===== config.mk =====
export PLATFORM = asap7
export DESIGN_NAME = alu_issue_ctrl
export DESIGN_NICKNAME = d
export VERILOG_FILES = /design/src/rtl/alu_issue_ctrl.sv
export SDC_FILE = /design/constraint.sdc
export NUM_CORES = 1
export LEC_CHECK = 0
export ABC_AREA = 1
export BUFFER_PORTS_ARGS = -buffer_cell BUFx2_ASAP7_75t_R
export CELL_PAD_IN_SITES_DETAIL_PLACEMENT = 1
export CELL_PAD_IN_SITES_GLOBAL_PLACEMENT = 1
export CORE_ASPECT_RATIO = 1.25
export CORE_MARGIN = 1
export CORE_UTILIZATION = 45
export CORNER = BC
export DETAILED_ROUTE_END_ITERATION = 10
export GPL_TIMING_DRIVEN = 0
export PLACE_DENSITY = 0.81
export SLEW_MARGIN = 20
export SYNTH_ARGS = -nofsm -noshare
export SYNTH_HDL_FRONTEND = slang
export SYNTH_SLANG_ARGS = --single-unit

===== constraint.sdc =====
# times in ps, capacitances in fF
create_clock -name clk -period 490 [get_ports clk]
set_input_delay 24.5 -clock clk [delete_from_list [all_inputs] [get_ports clk]]
set_output_delay 24.5 -clock clk [all_outputs]
set_load 10 [all_outputs]

===== src/rtl/alu_issue_ctrl.sv =====
// alu_issue_ctrl: single-issue sequencer sitting in front of the 16-bit alu.
// Takes one instruction at a time over valid/ready and reads both operands
// from an internal register file. It drives the alu for one cycle, then
// writes the result back. A side load port preloads registers at any time.
// Optional feature: define FLAGS_EN to add the flag_z / flag_n result flags.
module alu_issue_ctrl #(
    parameter int NREG = 8,
    parameter int DW   = 16
) (
    input  logic                     clk,
    input  logic                     rst,
    input  logic                     instr_valid,
    output logic                     instr_ready,
    input  logic [1:0]               instr_op,
    input  logic [$clog2(NREG)-1:0]  instr_rs1,
    input  logic [$clog2(NREG)-1:0]  instr_rs2,
    input  logic [$clog2(NREG)-1:0]  instr_rd,
    input  logic                     ld_valid,
    input  logic [$clog2(NREG)-1:0]  ld_addr,
    input  logic [DW-1:0]            ld_data,
    output logic [DW-1:0]            alu_A,
    output logic [DW-1:0]            alu_B,
    output logic [1:0]               alu_op,
    input  logic [DW-1:0]            alu_R,
    output logic                     wb_valid,
    output logic [$clog2(NREG)-1:0]  wb_rd,
    output logic [DW-1:0]            wb_data,
    input  logic [$clog2(NREG)-1:0]  dbg_addr,
    output logic [DW-1:0]            dbg_data
`ifdef FLAGS_EN
    ,
    output logic                     flag_z,
    output logic                     flag_n
`endif
);

    localparam int AW = $clog2(NREG);
    localparam logic [1:0] OP_MUL = 2'd2;

    typedef enum logic [1:0] {
        IDLE = 2'd0,
        EXEC = 2'd1,
        WB   = 2'd2
    } state_t;

    state_t          state;
    logic [DW-1:0]   regfile [NREG];
    logic [DW-1:0]   res;
    logic [AW-1:0]   rd_q;

    assign wb_rd    = rd_q;
    assign wb_data  = res;
    assign dbg_data = regfile[dbg_addr];

    // Sequencer: operands go straight into the alu input registers on accept,
    // so they are stable for the whole EXEC cycle and hold afterwards.
    always_ff @(posedge clk or posedge rst) begin
        if (rst) begin
            state       <= IDLE;
            instr_ready <= 1'b1;
            alu_A       <= '0;
            alu_B       <= '0;
            alu_op      <= 2'd0;
            rd_q        <= '0;
            res         <= '0;
            wb_valid    <= 1'b0;
        end else begin
            case (state)
                IDLE: begin
                    wb_valid <= 1'b0;
                    if (instr_valid && instr_ready) begin
                        alu_A       <= regfile[instr_rs1];
                        alu_B       <= regfile[instr_rs2];
                        alu_op      <= instr_op;
                        rd_q        <= instr_rd;
                        instr_ready <= 1'b0;
                        state       <= EXEC;
                    end
                end
                EXEC: begin
                    if (alu_op == OP_MUL) begin
                        res <= {{(DW-8){1'b0}}, alu_R[7:0]};
                    end else begin
                        res <= alu_R;
                    end
                    wb_valid <= 1'b1;
                    state    <= WB;
                end
                WB: begin
                    wb_valid    <= 1'b0;
                    instr_ready <= 1'b1;
                    state       <= IDLE;
                end
                default: begin
                    wb_valid    <= 1'b0;
                    instr_ready <= 1'b1;
                    state       <= IDLE;
                end
            endcase
        end
    end

    // Register file: the side load is applied first, so a write-back to the
    // same address on the same edge overrides it.
    always_ff @(posedge clk or posedge rst) begin
        if (rst) begin
            for (int i = 0; i < NREG; i++) begin
                regfile[i] <= '0;
            end
        end else begin
            if (ld_valid) begin
                regfile[ld_addr] <= ld_data;
            end
            if (state == WB) begin
                regfile[rd_q] <= res;
            end
        end
    end

`ifdef FLAGS_EN
    // Result flags follow write-backs only; side loads leave them untouched.
    always_ff @(posedge clk or posedge rst) begin
        if (rst) begin
            flag_z <= 1'b0;
            flag_n <= 1'b0;
        end else if (state == WB) begin
            flag_z <= (res == '0);
            flag_n <= res[DW-1];
        end
    end
`endif

endmodule


==> results of run 1 <==
==> timing repair <==
action,CTS,global route
hold endpoints to repair,95,1
hold buffers,65,1
setup buffers,0,0
==> layer usage <==
metal	up-vias	part of all wire (%)	track usage, %
M4	146	8.0	2.63
M5	3	5.1	4.92
M6	2	0.025	0.0433
M2	11300	35	29.2
M1	7219	-	-
M3	1047	51	29.5
M7	-	0.16	0.190
==> layout make-up <==
type                            instances  area, um^2  share of cell area (%)
Multi-Input combinational cell       1501         176                    57.6
Sequential cell                       185        70.1                    22.9
Buffer                                185        15.2                    4.96
Timing Repair Buffer                  167        12.7                    4.15
Inverter                              208        9.45                    3.09
Tie cell                              185        8.09                    2.65
Tap cell                              202        5.89                    1.93
Clock buffer                           18        5.38                    1.76
Clock inverter                         14        2.74                   0.897
==> path summary, 6_finish.rpt <==
path,to,slack (ps),depth (start not counted)
max,dbg_data[8],241,5
min,alu_A[8]$_DFFE_PP0P_,4,5
max reg2reg,regfile[0]$_DFF_PP0_,251,7
min reg2reg,alu_A[4]$_DFFE_PP0P_,49,3
max in group asynchronous,instr_ready$_DFFE_PP1P_,359,6
min in group asynchronous,alu_B[2]$_DFFE_PP0P_,12,5
==> sequential cells by signal (all words and copies together) (netlist names), 2 cells and up <==
name / count
alu_A: 16
alu_B: 16
alu_op: 2
regfile: 128
state: 2
wb_data: 16
wb_rd: 3
==> worst register-to-register path, delay by kind of cell (launching register included) <==
family	cells	stage delay, ps
and+or+nand+nor	5	111
DFF	1	62
buffers and inverters	2	49
==> metrics by stage <==
stage	hold WS, ps	worst slack, ps	instances	util [%]
5_1_grt	2.24	240	2665	51.2
3_3_place_gp	38.1	116	2565	49.0
3_5_place_dp	38.5	257	2567	49.1
4_1_cts	0.0441	243	2664	51.2
2_1_floorplan	26.4	223	2264	-
6_report	3.78	241	2665	51.2
==> cells by family (layout without fill, tap and decap cells) <==
logic type | after synthesis | in the layout | synth area share, %
simple gates | 1127 | 1127 | 47.0
buf+inv | 393 | 592 | 9.07
compound gates | 374 | 374 | 18.1
flops | 185 | 185 | 25.9
other cells | 1 | 185 | 0.0161
==> layout by cell type, fill, tap and decap left out, types with 17 or more instances in the layout <==
cell type,n
DFFASRHQNx1,185
INVx1,195
BUFx3,45
AOI211x1,96
NAND2x1,251
TIEHIx1,185
NOR2x1,304
NAND3x1,192
AND2x2,158
BUFx16f,18
NOR3x1,128
NAND2x2,66
OAI21x1,224
AOI21x1,32
NOR2x2,17
BUFx2,294
==> report_power, final <==
group          switching [mW]  internal, mW
clock network           0.278         0.339
registers              0.0898         0.518
logic                   0.437         0.251
==> results.yml, run 1 <==
outcome:
  status: "finished, final reports clean"
synthesis:
  synth_area_leaders: "DFFASRHQNx1 26%, NAND3x1 11%, NOR2x1 9.8%"
  async_flop_share_pct: 100
  yosysWarnings: 1
  synth_cells: 2080
  synth_top_area_share_pct: 25.9
  synth-seq-cells: 185
  synth_ff_type: "DFFASRHQNx1"
  synth_most_common_cell: "NOR2x1"
  avgSynthCellArea_um2: 0.130
  synth_largest_area_cell: "DFFASRHQNx1"
  synth_common_cells: "304 x NOR2x1, 251 x NAND2x1, 224 x OAI21x1"
  synth_seq_area_share_pct: 25.9
  synthDistinctLibCells: 26
  syn_area_um2: 271
cells_and_area:
  nets: 2503
  nFillCells: 4103
  drive_gt1_share_pct: 26.0
  diodes: 0
  fin_area_um2: 306
  syn2layout_area_growth_pct: 12.8
drt:
  initialDrtViolationCount: 261
  antenna_left: 0
  wl_um: 8000
  drc: 0
  route.m4.wl_um: 641
  dr_total_vias: 19700
  drt-pass1-iter-count: 5
  routed_via_density: 7.40
  wl_m3_um: 4110
  wl_m2_um: 2820
  wl_per_cell_um: 3.00
hold_path:
  hold_class: "primary input to flip-flop"
  hold_path.startpoint: "instr_rs1[1]"
sta:
  clock_skew_ps: 6.44
  hold_violations: 0
  period_share_pct: 50.9
  rsz0062_at_grt: "false"
  timing.slew.headroom_pct: 49.1
  slew_viol_final: 0
  setup_tns_ps: 0
  tightest_slew_ps: 163
  setup-violations-final: 0
  fin_crit_ps: 249
  fmax_mhz: 4010
clock_network:
  post_cts_resized: 0
  cts.sinks: 185
  cts.htree.levels: 4
  clk_pin_slew_ps: 16
  cts_tree: "done"
  cts_buffer_depth: 2
  cts_buffers: 17
  insertion_delay_ps: 64
  cts_root_buf: "BUFx8"
critical_path:
  path_cells: "AND2x2 -> AOI211x1 -> OAI21x1 -> NAND2x1 -> BUFx2"
  max_stage_delay_ps: 57
  rr_startpoint: "wb_rd[2]$_DFFE_PP0P_"
  startpoint: "regfile[40]$_DFF_PP0_"
  cp_top_family: "flip-flops"
  start_kind: "flip-flop"
  cp.buffers_inverters: 1
  cp_max_fo: 4
  cp.arrival_ps: 225
  criticalPathCategory: "flip-flop to output port"
  required_ps: 466
  cp-end-kind: "output port"
  critPathSlowestCell: "DFFASRHQNx1"
power_and_ir_drop:
  pwr_density_cell_nw_per_um2: 6260
  peakVddDrop_v: 0.00389
  p_leak_nw: 163
  p_total_mw: 1.91
placement:
  gp_congestion: 0.612
  dpl_cell_area_um2: 293
  hpwl_um: 6580
  port_buffers: 99
floorplanning:
  pin_count: 124
  dieWidth_um: 23.9
  die_y_um: 29.4
  die-area_um2: 705
  start_util_pct: 45.4
  fp.coreArea_um2: 596
  rows: 101
flow_run:
  maxCapViolCount: 0
global_routing:
  grt_pass1_vias: 18700
  grt_usage_pct: 13.7
  grt.overflow.total: 0
  grt_max_degree: 66
  grt_pass1_wl_um: 11700
No activity file was read; power rests on OpenSTA's default activity.
==> run 2, diff against run 1 <==
--- a/config.mk
+++ b/config.mk
@@ -11,11 +11,11 @@
 export CELL_PAD_IN_SITES_GLOBAL_PLACEMENT = 1
 export CORE_ASPECT_RATIO = 1.25
 export CORE_MARGIN = 1
-export CORE_UTILIZATION = 45
+export CORE_UTILIZATION = 50
 export CORNER = BC
 export DETAILED_ROUTE_END_ITERATION = 10
 export GPL_TIMING_DRIVEN = 0
-export PLACE_DENSITY = 0.81
+export PLACE_DENSITY = 0.85
 export SLEW_MARGIN = 20
 export SYNTH_ARGS = -nofsm -noshare
 export SYNTH_HDL_FRONTEND = slang
==> constraint.sdc (replaced) <==
# times in ps, capacitances in fF
create_clock -name clk -period 250 [get_ports clk]
set_input_delay 12.5 -clock clk [delete_from_list [all_inputs] [get_ports clk]]
set_output_delay 12.5 -clock clk [all_outputs]
set_load 10 [all_outputs]
==> results.yml, run 2 (synthesis gave the netlist of run 1 again) <==
cells_and_area:
  multi_input_area_um2: 176
  syn2layout_area_growth_pct: 13.2
  drive_gt1_share_pct: 26.9
  diodes: 0
  seqCellArea_um2: 70.1
  top_register: "regfile"
  layout_commonest_cell: "BUFx2"
  nets: 2532
  nFillCells: 3878
  largest_reg_flops: 128
  final_cells: 2683
  mostFrequentLayoutCells: "323 x BUFx2, 304 x NOR2x1, 251 x NAND2x1"
  post-route-util_pct: 56.9
floorplanning:
  rows: 96
  fp.coreArea_um2: 539
  die-area_um2: 639
  start_util_pct: 50.3
  pin_count: 124
  dieWidth_um: 22.8
  die_y_um: 28.0
global_routing:
  grt_pass1_vias: 19000
  grt_usage_pct: 15.2
  grt_pass1_wl_um: 11800
  grt.overflow.total: 0
  grt_max_degree: 67
clock_network:
  post_cts_resized: 0
  cts_hold_buf: 95
  cts_buffer_depth: 2
  cts.htree.levels: 4
  cts_root_buf: "BUFx8"
  cts_setup_buffers: 0
  cts_tree: "done"
  insertion_delay_ps: 63
  cts.sinks: 185
  clk_pin_slew_ps: 14
  cts_buffers: 17
flow_run:
  maxCapViolCount: 0
critical_path:
  cp-end-kind: "flip-flop"
  cp_max_fo: 10
  start_kind: "flip-flop"
  rr_startpoint: "wb_rd[2]$_DFFE_PP0P_"
  max_stage_delay_ps: 67
  cp_top_family: "simple AND/OR/NAND/NOR gates"
  critPathSlowestCell: "DFFASRHQNx1"
  cp.buffers_inverters: 2
  startpoint: "wb_rd[2]$_DFFE_PP0P_"
  path_cells: "NOR2x1 -> INVx2 -> NOR2x2 -> NOR2x2 -> BUFx12f -> NAND2x2 -> NAND2x2"
  required_ps: 296
  criticalPathCategory: "flip-flop to flip-flop"
  cp.arrival_ps: 288
sta:
  slew_viol_final: 0
  timing.slew.headroom_pct: 35.6
  clock_skew_ps: 5.36
  period_share_pct: 96.7
  fin_crit_ps: 242
  fmax_mhz: 4140
  tightest_slew_ps: 206
  rsz0062_at_grt: "false"
  setup-violations-final: 0
  hold_violations: 0
power_and_ir_drop:
  p_clk_share_pct: 32.1
  combPwrFrac_pct: 36.2
  pwr_density_cell_nw_per_um2: 12200
  p_leak_nw: 165
  power_frac_seq_pct: 31.7
  power.switching_mw: 1.55
  p_sw_share_pct: 41.2
  intPower_mw: 2.20
  peakVddDrop_v: 0.00733
drt:
  highest_layer: "M5"
  antenna_left: 0
  wl_m2_um: 2850
  drt-pass1-iter-count: 4
  drc: 0
  dr_total_vias: 20100
  wl_m3_um: 4130
  wl_um: 8080
  routed_via_density: 7.48
  route.m4.wl_um: 659
  initialDrtViolationCount: 338
  wl_per_cell_um: 3.01
placement:
  port_buffers: 99
  hpwl_um: 6420
  gp_congestion: 0.632
  dp.cells: 2557
outcome:
  status: "finished, final reports clean"
hold_path:
  hold_class: "primary input to flip-flop"
  hold_path.startpoint: "ld_data[5]"
run 2: changes by cell type in the layout (fill, tap and decap cells not counted), sizes merged:
cell     change
CKINVDC      -4
INV          +1
BUF         +31
run 2: through the flow:
step	setup TNS (ps)	cell area [um^2]	total power [mW]	hold WS, ps	setup slack, ps
finish	0	307	3.75	4.35	8.23
global route	0	307	3.84	2.60	2.69
CTS	0	307	3.74	0.415	15.1
detailed placement	0	292	2.52	26.3	21.1
global placement	-7.72	292	2.48	26.0	-7.72
floorplan	0	279	2.29	14.4	33.0
run 2: per-layer routing:
layer / vias up / global-route usage (%)
M1: 7276 / -
M2: 11500 / 32.7
M3: 1163 / 32.6
M4: 156 / 2.77
M5: 0 / 5.85
M6: 0 / 0
M7: - / 0
run 2: cell type report:
cell class	count	area share (%)
tie	185	2.64
inverter	208	3.08
tap	192	1.83
timing repair buffer	196	4.82
clock inverter	11	0.480
buffer	185	4.95
sequential	185	22.9
clock buffer	20	1.89
multi-input combinational	1501	57.4
run 2: power by group through the flow:
stage                     combinational, mW  sequential [mW]  clock [mW]
final                                  1.36             1.19        1.20
after global routing                   1.40             1.20        1.24
after CTS                              1.34             1.18        1.21
after detailed placement               1.31             1.20           0
after global placement                 1.29             1.20           0
after floorplan                        1.14             1.15           0
run 2: worst paths after layout:
check / to / slack, ps / cells past startpoint
min in group asynchronous: regfile[116]$_DFF_PP0_ / 7 / 6
setup reg to reg: regfile[15]$_DFF_PP0_ / 8 / 7
max in group asynchronous: alu_A[13]$_DFFE_PP0P_ / 154 / 6
setup / recovery: regfile[15]$_DFF_PP0_ / 8 / 7
hold / removal: regfile[37]$_DFF_PP0_ / 4 / 5
hold reg to reg: alu_A[14]$_DFFE_PP0P_ / 49 / 3
run 2: worst register-to-register path, stage by stage, from the launching register on:
cell and delay [ps]:
DFFASRHQNx1 67, NOR2x1 23, INVx2 22, NOR2x2 29
NOR2x2 32, BUFx12f 24, NAND2x2 18, NAND2x2 9
